File: config.mk
export PLATFORM = ihp-sg13g2
export DESIGN_NAME = truth_table_scanner
export DESIGN_NICKNAME = d
export VERILOG_FILES = /design/src/rtl/truth_table_scanner.sv
export SDC_FILE = /design/constraint.sdc
export NUM_CORES = 1
export LEC_CHECK = 0
export BUFFER_PORTS_ARGS = -buffer_cell sg13g2_buf_2
export CAP_MARGIN = 40
export CORE_MARGIN = 20
export CORE_UTILIZATION = 45
export CTS_CLUSTER_DIAMETER = 100
export DETAILED_ROUTE_END_ITERATION = 10
export GPL_TIMING_DRIVEN = 1
export PLACE_DENSITY = 0.68
export SLEW_MARGIN = 30
export SYNTH_ARGS = -nofsm -noshare
export SYNTH_HDL_FRONTEND = slang
export SYNTH_SLANG_ARGS = --single-unit
export TNS_END_PERCENT = 10
File: constraint.sdc
create_clock -name clk -period 2 [get_ports clk]
set_clock_uncertainty 0.15 [all_clocks]
set_input_delay 0.4 -clock clk [delete_from_list [all_inputs] [get_ports clk]]
set_output_delay 0.4 -clock clk [all_outputs]
set_load 0.01 [all_outputs]
File: src/rtl/truth_table_scanner.sv
// truth_table_scanner: drives all 16 vectors into a 4-input function, captures its truth table and compares it to an expected mask
module truth_table_scanner #(
  parameter int SETTLE = 1
) (
  input  logic        clk,
  input  logic        rst,
  input  logic        start,
  input  logic        abort,
  input  logic [15:0] expected,
  output logic [3:0]  x_out,
  input  logic        f_in,
  output logic        busy,
  output logic        done,
  output logic [15:0] table_out,
  output logic [4:0]  mismatch_cnt,
  output logic        pass,
  output logic        fail_valid,
  output logic [3:0]  first_fail
);
  localparam logic [3:0] WLAST = (SETTLE <= 1) ? 4'd0 : 4'(SETTLE - 1);
  typedef enum logic [1:0] {IDLE, APPLY, SAMPLE, DONE} state_t;
  state_t state, state_nx;
  logic [3:0] idx, wcnt;
  logic [15:0] exp_q;
  logic pass_q, miss;
  assign miss  = f_in != exp_q[idx];
  assign x_out = idx;
  assign busy  = (state == APPLY) || (state == SAMPLE);
  assign done  = state == DONE;
  assign pass  = done ? (mismatch_cnt == 5'd0) : pass_q;
  always_comb begin
    state_nx = state;
    case (state)
      IDLE:    state_nx = start ? APPLY : IDLE;
      APPLY:   state_nx = abort ? IDLE : (wcnt == WLAST ? SAMPLE : APPLY);
      SAMPLE:  state_nx = abort ? IDLE : (idx == 4'd15 ? DONE : APPLY);
      default: state_nx = IDLE;
    endcase
  end
  always_ff @(posedge clk or posedge rst) begin
    if (rst) begin
      state        <= IDLE;
      idx          <= '0;
      wcnt         <= '0;
      exp_q        <= '0;
      table_out    <= '0;
      mismatch_cnt <= '0;
      pass_q       <= 1'b0;
      fail_valid   <= 1'b0;
      first_fail   <= '0;
    end else begin
      state <= state_nx;
      case (state)
        IDLE: if (start) begin
          exp_q        <= expected;
          table_out    <= '0;
          mismatch_cnt <= '0;
          pass_q       <= 1'b0;
          fail_valid   <= 1'b0;
          first_fail   <= '0;
          idx          <= '0;
          wcnt         <= '0;
        end
        APPLY: if (!abort) wcnt <= wcnt + 4'd1;
        SAMPLE: if (!abort) begin
          table_out[idx] <= f_in;
          if (miss) begin
            mismatch_cnt <= mismatch_cnt + 5'd1;
            if (!fail_valid) begin
              first_fail <= idx;
              fail_valid <= 1'b1;
            end
          end
          if (idx != 4'd15) begin
            idx  <= idx + 4'd1;
            wcnt <= '0;
          end
        end
        default: pass_q <= mismatch_cnt == 5'd0;
      endcase
    end
  end
endmodule

==> results.yml, run 1 <==
outcome:
  status: "completed"
setup_path:
  worstSetupEndpointType: "flip-flop"
  critical_path_peak_fanout: 6
  worstPathRequired_ns: 1.96
  worst-setup-path-type: "flip-flop to flip-flop"
  wp_data_arrival_ns: 1.71
  startpoint_type: "flip-flop"
floorplan:
  die-width_um: 143
  floorplan.core_area_mm2: 0.0101
  ios: 54
  die_outline_area_mm2: 0.0206
  die_height_um: 143
  floorplan.rows: 26
  n_tap_cell: 0
  initial_core_util_pct: 47.5
timing:
  setup-tns-final_ns: 0
  unrepaired_setup_endpoints_after_global_routing: "no"
  relSlewSlack_pct: 86.1
  fmax_mhz: 571
  tightestPinTransition_ns: 0.349
  drv_fanout: 0
  timing.final.setup_violations: 0
  finalCritPeriodShare_pct: 87.6
  finalHoldViolations: 0
  final-max-slew-violation-count: 0
  min_period_ns: 1.75
grt:
  global_router_s_overall_resource_usage_pct: 5.94
  grt_max_degree: 9
  antenna_found_initial: 0
  first_global_vias: 2144
  grt-ovfl-total: 0
  grt_first_pass_wirelength_um: 13200
synth:
  ys_ff_latch: 53
  yosysWarnings: 1
  total_nets_after_synthesis: 270
  yosysSeqAreaShare_pct: 53.9
  post_synth_instance_area_mm2: 0.00482
  post_synth_inst_count: 249
  post_synth.cell_area_avg_um2: 19.3
  ys_dominant_reg_cell: "sg13g2_dfrbpq_1"
  synth_cell_types: 29
final_layout:
  insertedDiodeCount: 0
  area_growth_pct: 14.5
  finalInstanceArea_mm2: 0.00551
  post_route_cells_drive_above_1_share_pct: 19.4
  final_net_count: 350
flow_run:
  maxcap_violations: 0
pwr:
  cellLeakagePower_nw: 313
  max_rail_drop_vdd_mv: 7.64
  power_per_cell_area_mw_per_mm2: 546
clock_tree:
  clk_transition_reported_paths_ns: 0.05
  cts-root-buf: "sg13g2_buf_4"
  cts_setup_buffers: 0
  tritoncts_num_sinks: 53
  cts-root-to-sink-buffers: 2
  tritoncts: "built"
  numCtsBuffers: 9
  ctsResizeCount: 0
  clk_latency_ns: 0.24
  ctsHoldBuffers: 0
  h-tree-depth: 3
drt:
  routed_via_density: 6.05
  route.detailed.drc: 0
  dr_total_vias: 1998
  postRouteAntennaNets: 0
  drt_first_pass_iters: 4
  detail_route.wl_per_cell_um: 25.9
  metal3_length_um: 4010
  metal2_length_um: 4420
  drt_iter0_drc: 72
  drt-total-wl_um: 8540
  wl_metal4_um: 119
place:
  placement.io_buffers: 53
  gp_congestion: 0.506
  post_dp_cell_area_mm2: 0.00537
  dp_hpwl_um: 6690
min_path:
  min-delay-path-class: "flip-flop to flip-flop"
## power by group
part | switching (W) | internal, W
combinational | 0.000353 | 0.000367
sequential | 0.000117 | 0.00178
clock | 0.000224 | 0.000170
## per-layer routing
layer / part of all wire, % / global-route usage [%]
Metal5: 0 / 0
Metal4: 1.4 / 0.115
Metal3: 47 / 9.90
Metal2: 52 / 14.3
## cell usage in the layout (no fill, tap or decap), drive strengths merged, types with 11 or more instances in the layout
| master | Yosys | layout |
|---|---|---|
| a21oi | 11 | 11 |
| and2 | 18 | 18 |
| buf | 11 | 89 |
| dfrbpq | 53 | 53 |
| inv | 16 | 19 |
| mux2 | 33 | 33 |
| nand2 | 22 | 22 |
| nor2 | 17 | 17 |
| o21ai | 13 | 13 |
## logic make-up after synthesis
kind of cell           count (synthesis)  share of synthesized area, %
multiplexers                          38                          16.4
buffers and inverters                 27                          4.48
flip-flops                            53                          53.9
AND/OR/NAND/NOR                       91                          16.5
XOR/XNOR                               4                          1.21
AO/OA/AOI/OAI                         36                          7.53
## state kept, by name, indices dropped and copies added (netlist names), 2 cells and up
name / flops
exp_q: 16
table_out: 16
mismatch_cnt: 5
first_fail: 4
wcnt: 4
x_out: 4
state: 2
## path summary, 6_finish.rpt
check                                                from                   endpoint  slack (ns)  cells after the start
max in group asynchronous                             rst  table_out[14]$_DFFE_PP0P_        0.90                      4
worst min-delay path            first_fail[1]$_DFFE_PP0P_  first_fail[1]$_DFFE_PP0P_        0.15                      2
worst min register to register  first_fail[1]$_DFFE_PP0P_  first_fail[1]$_DFFE_PP0P_        0.15                      2
worst max register to register       x_out[1]$_DFFE_PP0P_  first_fail[0]$_DFFE_PP0P_        0.25                      5
worst max-delay path                 x_out[1]$_DFFE_PP0P_  first_fail[0]$_DFFE_PP0P_        0.25                      5
min in group asynchronous                             rst         state[0]$_DFF_PP0_        0.34                      2
## cell type report
cell class / instances / area [um^2]
Sequential cell: 53 / 2600
Multi-Input combinational cell: 169 / 2000
Fill cell: 576 / 4630
Clock buffer: 9 / 131
Inverter: 16 / 87.1
Timing Repair Buffer: 80 / 679
Clock inverter: 3 / 16.3
## stage by stage
step,util [%],cells,power [W],setup WS (ns),hold WS [ns]
after floorplan,-,249,0.00243,0.314,0.141
after global placement,52.9,318,0.00263,0.290,0.140
after detailed placement,52.9,318,0.00264,0.268,0.141
after CTS,54.4,330,0.00303,0.255,0.157
after global routing,54.4,330,0.00315,0.190,0.167
final,54.4,330,0.00301,0.248,0.154
## critical path: stages, from the launching register on
cell and delay, ns:
sg13g2_dfrbpq_1 0.32, sg13g2_mux4_1 0.29, sg13g2_mux4_1 0.27, sg13g2_xnor2_1 0.15
sg13g2_a221oi_1 0.35, sg13g2_o21ai_1 0.11
## synthesized netlist by cell type, drive strengths merged (3+ instances only)
| library cell | n | area, um^2 |
|---|---|---|
| a21o | 4 | 50.8 |
| a21oi | 11 | 99.8 |
| a22oi | 6 | 65.1 |
| and2 | 18 | 163 |
| buf | 11 | 129 |
| dfrbpq | 53 | 2600 |
| inv | 16 | 87.1 |
| mux2 | 33 | 599 |
| mux4 | 5 | 191 |
| nand2 | 22 | 163 |
| nand2b | 3 | 27.2 |
| nand3 | 5 | 45.4 |
| nor2 | 17 | 123 |
| nor2b | 6 | 54.4 |
| nor3 | 6 | 54.4 |
| nor4 | 5 | 54.4 |
| o21ai | 13 | 118 |
| xnor2 | 4 | 58.1 |
Note: power is estimated with default switching activity, not from simulation.
==> run 2: changes to the inputs <==
- RECOVER_POWER: unset -> 50
==> run 2 against run 1 <==
Effect of this change: sequential power is essentially flat; clock-buffer cell count unchanged; first-iteration DRC count down 15%; total power fell by 0.14%; register-to-register slack is essentially flat; via count is 0.25% lower; sequential share of layout area up 0.36 points; worst setup slack is essentially flat; non-clock buffer count stayed put; sequential cell count is the same; largest cell class unchanged.
==> results.yml, run 2 (synthesis gave the netlist of run 1 again) <==
final_layout:
  final_cell_mix: "sg13g2_dfrbpq_1, sg13g2_buf_1, sg13g2_mux2_1"
  insertedDiodeCount: 0
  fill_cells: 583
  most_common_cell_after_layout_fill_and_taps_aside: "sg13g2_dfrbpq_1"
  area_growth_pct: 13.6
  final_net_count: 350
  top_regs: "exp_q x16, table_out x16, mismatch_cnt x5"
  post_route_cells_drive_above_1_share_pct: 12.4
drt:
  metal2_length_um: 4400
  route.detailed.drc: 0
  drt_first_pass_iters: 4
  detail_route.wl_per_cell_um: 25.8
  drt-total-wl_um: 8520
  wl_metal4_um: 123
  drt_iter0_drc: 61
  dr_total_vias: 1993
  postRouteAntennaNets: 0
  routed_via_density: 6.04
  metal3_length_um: 4000
setup_path:
  r2r_end: "first_fail[0]$_DFFE_PP0P_"
  worstSetupEndpointType: "flip-flop"
  worst-setup-path-type: "flip-flop to flip-flop"
  critical-path-max-stage-delay_ns: 0.35
  ff2ff_path_depth: 5
  critical_path.n_buffers_inverters: 0
  regToRegSetupSlack_ns: 0.25
  worstPathRequired_ns: 1.96
  regToRegStartpoint: "x_out[1]$_DFFE_PP0P_"
  crit_chain: "mux4_1 -> mux4_1 -> xnor2_1 -> a221oi_1 -> o21ai_1"
  cpLargestDelayFamily: "multiplexers"
  cp_slowest_cell: "sg13g2_a221oi_1"
  startpoint_type: "flip-flop"
  critical-path-top-cell-by-count: "sg13g2_mux4_1"
  wp_data_arrival_ns: 1.71
  critical_path_peak_fanout: 6
timing:
  finalCritPeriodShare_pct: 87.6
  finalHoldViolations: 0
  hold-worst-slack_ns: 0.152
  timing.final.setup_violations: 0
  fmax_mhz: 571
  unrepaired_setup_endpoints_after_global_routing: "no"
  drv_fanout: 0
  final-max-slew-violation-count: 0
  relSlewSlack_pct: 86.1
  min_period_ns: 1.75
  tightestPinTransition_ns: 0.349
  setup-tns-final_ns: 0
place:
  gp_congestion: 0.506
  placement.io_buffers: 53
  dp_hpwl_um: 6690
floorplan:
  floorplan.rows: 26
  die-width_um: 143
  ios: 54
  n_tap_cell: 0
  die_height_um: 143
  die_outline_area_mm2: 0.0206
  initial_core_util_pct: 47.5
  floorplan.core_area_mm2: 0.0101
min_path:
  min-delay-path-class: "flip-flop to flip-flop"
  hold_path_end: "first_fail[1]$_DFFE_PP0P_"
  min_delay_path_depth: 2
  worstHoldStart: "first_fail[1]$_DFFE_PP0P_"
grt:
  first_global_vias: 2144
  global_router_s_overall_resource_usage_pct: 5.94
  grt-ovfl-total: 0
  grt_max_degree: 9
  grt_first_pass_wirelength_um: 13200
  antenna_found_initial: 0
pwr:
  cellLeakagePower_nw: 313
  max_rail_drop_vdd_mv: 7.64
  power_per_cell_area_mw_per_mm2: 550
clock_tree:
  cts-root-to-sink-buffers: 2
  clk_transition_reported_paths_ns: 0.05
  cts-root-buf: "sg13g2_buf_4"
  clk_latency_ns: 0.24
  tritoncts_num_sinks: 53
  ctsResizeCount: 0
  h-tree-depth: 3
  cts_setup_buffers: 0
  tritoncts: "built"
  numCtsBuffers: 9
  ctsHoldBuffers: 0
flow_run:
  maxcap_violations: 0
outcome:
  status: "completed"
[run 2: cell count changes in the layout (fill, tap and decap cells not counted)]
cell | previous run | this run
sg13g2_buf_2 | 54 | 31
sg13g2_buf_1 | 26 | 49
[run 2: per-stage QoR]
step	worst slack [ns]	util, %	std cells	area [um^2]	total power (W)
global route	0.190	54.0	330	5470	0.00315
CTS	0.255	54.4	330	5510	0.00303
finish	0.248	54.0	330	5470	0.00301
floorplan	0.314	-	249	4820	0.00243
detailed placement	0.268	52.9	318	5370	0.00264
global placement	0.290	52.9	318	5370	0.00263
[run 2: cell type report]
cell class                 instances  area [um^2]  share of cell area, %
clock buffer                       9          131                   2.39
inverter                          16         87.1                   1.59
timing repair buffer              80          637                   11.6
clock inverter                     3         16.3                  0.298
multi-input combinational        169         2000                   36.6
sequential                        53         2600                   47.4
[run 2: power by group]
group | total [W] | switching [W] | internal (W)
Combinational | 0.000717 | 0.000354 | 0.000363
Clock | 0.000394 | 0.000224 | 0.000170
Sequential | 0.00190 | 0.000117 | 0.00178
[run 2: worst max-delay path by stage]
stage	from	end	slack [ns]	depth (start not counted)
global route	x_out[1]$_DFFE_PP0P_	first_fail[2]$_DFFE_PP0P_	0.19	5
floorplan	rst	exp_q[0]$_DFFE_PP0P_	0.31	1
finish	x_out[1]$_DFFE_PP0P_	first_fail[0]$_DFFE_PP0P_	0.25	5
CTS	x_out[1]$_DFFE_PP0P_	first_fail[0]$_DFFE_PP0P_	0.25	5
global placement	x_out[1]$_DFFE_PP0P_	mismatch_cnt[4]$_DFFE_PP0P_	0.29	5
detailed placement	x_out[1]$_DFFE_PP0P_	first_fail[2]$_DFFE_PP0P_	0.27	5
[run 2: worst min-delay path, cell delays in order, from the launching register on]
cell and delay, ns:
sg13g2_dfrbpq_1 0.18, sg13g2_inv_1 0.04, sg13g2_o21ai_1 0.05
[run 2: metal layers]
layer	global-route usage (%)	share of wire, %
Metal5	0	0
Metal4	0.115	1.4
Metal3	9.90	47
Metal2	14.3	52
==> run 3: changes to the inputs <==
- CTS_CLUSTER_DIAMETER: 100 -> 50
- PLACE_DENSITY: 0.68 -> 0.65
==> run 3 against run 2 <==
Effect of this change: non-clock buffer count did not move; clock power about the same; critical path depth did not move; first-iteration DRC count up 11%; final cell count unchanged; worst setup slack improved by 0.042 ns; worst hold slack gained 0.0064 ns; clock-buffer cell count did not move; register-to-register slack improved by 0.04 ns; sequential share of layout area fell by 0.063 points; die area unchanged; sequential cell count stayed put; critical path type unchanged.
==> results.yml, run 3 (synthesis gave the netlist of run 1 again) <==
timing:
  min_period_ns: 1.71
  finalHoldViolations: 0
  final-max-slew-violation-count: 0
  finalWorstSetupSlack_ns: 0.290
  timing.final.setup_violations: 0
  unrepaired_setup_endpoints_after_global_routing: "no"
  tightestPinTransition_ns: 0.323
  drv_fanout: 0
  fmax_mhz: 585
  relSlewSlack_pct: 87.1
  setup-tns-final_ns: 0
  finalCritPeriodShare_pct: 85.5
clock_tree:
  ctsResizeCount: 0
  h-tree-depth: 3
  cts-root-buf: "sg13g2_buf_4"
  cts_setup_buffers: 0
  numCtsBuffers: 9
  cts-root-to-sink-buffers: 2
  clk_transition_reported_paths_ns: 0.05
  tritoncts_num_sinks: 53
  clk_latency_ns: 0.23
  ctsHoldBuffers: 0
  tritoncts: "built"
final_layout:
  final_net_count: 350
  area_growth_pct: 13.7
  most_common_cell_after_layout_fill_and_taps_aside: "sg13g2_dfrbpq_1"
  finalInstanceArea_mm2: 0.00548
  fill_cells: 597
  post_route_cells_drive_above_1_share_pct: 13.6
  top_regs: "exp_q x16, table_out x16, mismatch_cnt x5"
  finalCoreUtilization_pct: 54.0
  final_non_filler_cells: 330
  insertedDiodeCount: 0
  final_cell_mix: "sg13g2_dfrbpq_1, sg13g2_buf_1, sg13g2_buf_2"
flow_run:
  maxcap_violations: 0
grt:
  first_global_vias: 2146
  antenna_found_initial: 0
  global_router_s_overall_resource_usage_pct: 6.04
  grt-ovfl-total: 0
  grt_max_degree: 9
  grt_first_pass_wirelength_um: 13500
floorplan:
  n_tap_cell: 0
  die-width_um: 143
  die_outline_area_mm2: 0.0206
  ios: 54
  floorplan.rows: 26
  die_height_um: 143
  floorplan.core_area_mm2: 0.0101
  initial_core_util_pct: 47.5
min_path:
  min-delay-path-class: "flip-flop to flip-flop"
drt:
  dr_total_vias: 1963
  metal3_length_um: 4100
  metal2_length_um: 4450
  route.detailed.drc: 0
  drt_iter0_drc: 68
  routed_via_density: 5.95
  postRouteAntennaNets: 0
  wl_metal4_um: 50
  drt_first_pass_iters: 4
  drt-total-wl_um: 8610
  detail_route.wl_per_cell_um: 26.1
setup_path:
  worst-setup-path-type: "flip-flop to flip-flop"
  cpLargestDelayFamily: "multiplexers"
  worstSetupEndpointType: "flip-flop"
  critical-path-max-stage-delay_ns: 0.32
  startpoint_type: "flip-flop"
  critical_path.n_buffers_inverters: 0
  worstPathRequired_ns: 1.96
  crit_chain: "mux4_1 -> mux4_1 -> xnor2_1 -> a221oi_1 -> o21ai_1"
  critical-path-top-cell-by-count: "sg13g2_mux4_1"
  critical_path_peak_fanout: 6
  wp_data_arrival_ns: 1.67
  cp_slowest_cell: "sg13g2_dfrbpq_1"
pwr:
  power.share.combinational_pct: 23.7
  max_rail_drop_vdd_mv: 6.73
  p_sw_w: 0.000694
  swShare_pct: 23.1
  cellLeakagePower_nw: 311
  power.share.sequential_pct: 63.2
  power.clock.fraction_pct: 13.1
  power_per_cell_area_mw_per_mm2: 549
  intPower_w: 0.00231
place:
  dp_hpwl_um: 6750
  gp_congestion: 0.501
  dp.cells: 318
  post_dp_cell_area_mm2: 0.00537
  placement.io_buffers: 53
  detailedPlace.worstSlack_ns: 0.266
outcome:
  status: "completed"
==> run 3: layout make-up <==
class	instances	area [um^2]	share of cell area, %
Sequential cell	53	2600	47.4
Clock buffer	9	131	2.38
Inverter	16	87.1	1.59
Multi-Input combinational cell	169	2000	36.6
Timing Repair Buffer	80	644	11.8
Clock inverter	3	16.3	0.298
==> run 3: worst paths after layout <==
check                                           from                        end  slack [ns]  cells after the start
hold / removal             first_fail[2]$_DFFE_PP0P_  first_fail[2]$_DFFE_PP0P_        0.16                      2
setup / recovery                x_out[1]$_DFFE_PP0P_  first_fail[3]$_DFFE_PP0P_        0.29                      5
hold reg to reg            first_fail[2]$_DFFE_PP0P_  first_fail[2]$_DFFE_PP0P_        0.16                      2
setup reg to reg                x_out[1]$_DFFE_PP0P_  first_fail[3]$_DFFE_PP0P_        0.29                      5
min in group asynchronous                        rst         pass_q$_DFFE_PP0P_        0.37                      2
max in group asynchronous                        rst      exp_q[11]$_DFFE_PP0P_        0.81                      4
==> run 3: per-stage QoR <==
step / hold WS [ns] / total power (W)
2_1_floorplan: 0.141 / 0.00243
3_3_place_gp: 0.140 / 0.00264
3_5_place_dp: 0.143 / 0.00264
4_1_cts: 0.158 / 0.00303
5_1_grt: 0.178 / 0.00315
6_report: 0.159 / 0.00301
==> run 3: per-layer routing <==
metal | GRT usage, % | part of all wire, % | vias to the layer above
Metal1 | - | - | 1067
Metal4 | 0 | 0.58 | 0
Metal2 | 14.2 | 52 | 888
Metal3 | 10.3 | 48 | 8
Metal5 | 0 | 0 | -
==> run 3: worst reg2reg max path, stage by stage, from the launching register on <==
cell,delay [ns]
sg13g2_dfrbpq_1,0.32
sg13g2_mux4_1,0.29
sg13g2_mux4_1,0.28
sg13g2_xnor2_1,0.14
sg13g2_a221oi_1,0.31
sg13g2_o21ai_1,0.11
==> run 3: power groups by stage <==
| stage | clock network (W) | logic (W) | registers, W |
|---|---|---|---|
| after global placement | 0 | 0.000715 | 0.00192 |
| final | 0.000394 | 0.000712 | 0.00190 |
| after CTS | 0.000402 | 0.000722 | 0.00191 |
| after floorplan | 0 | 0.000538 | 0.00189 |
| after detailed placement | 0 | 0.000716 | 0.00193 |
| after global routing | 0.000439 | 0.000782 | 0.00192 |
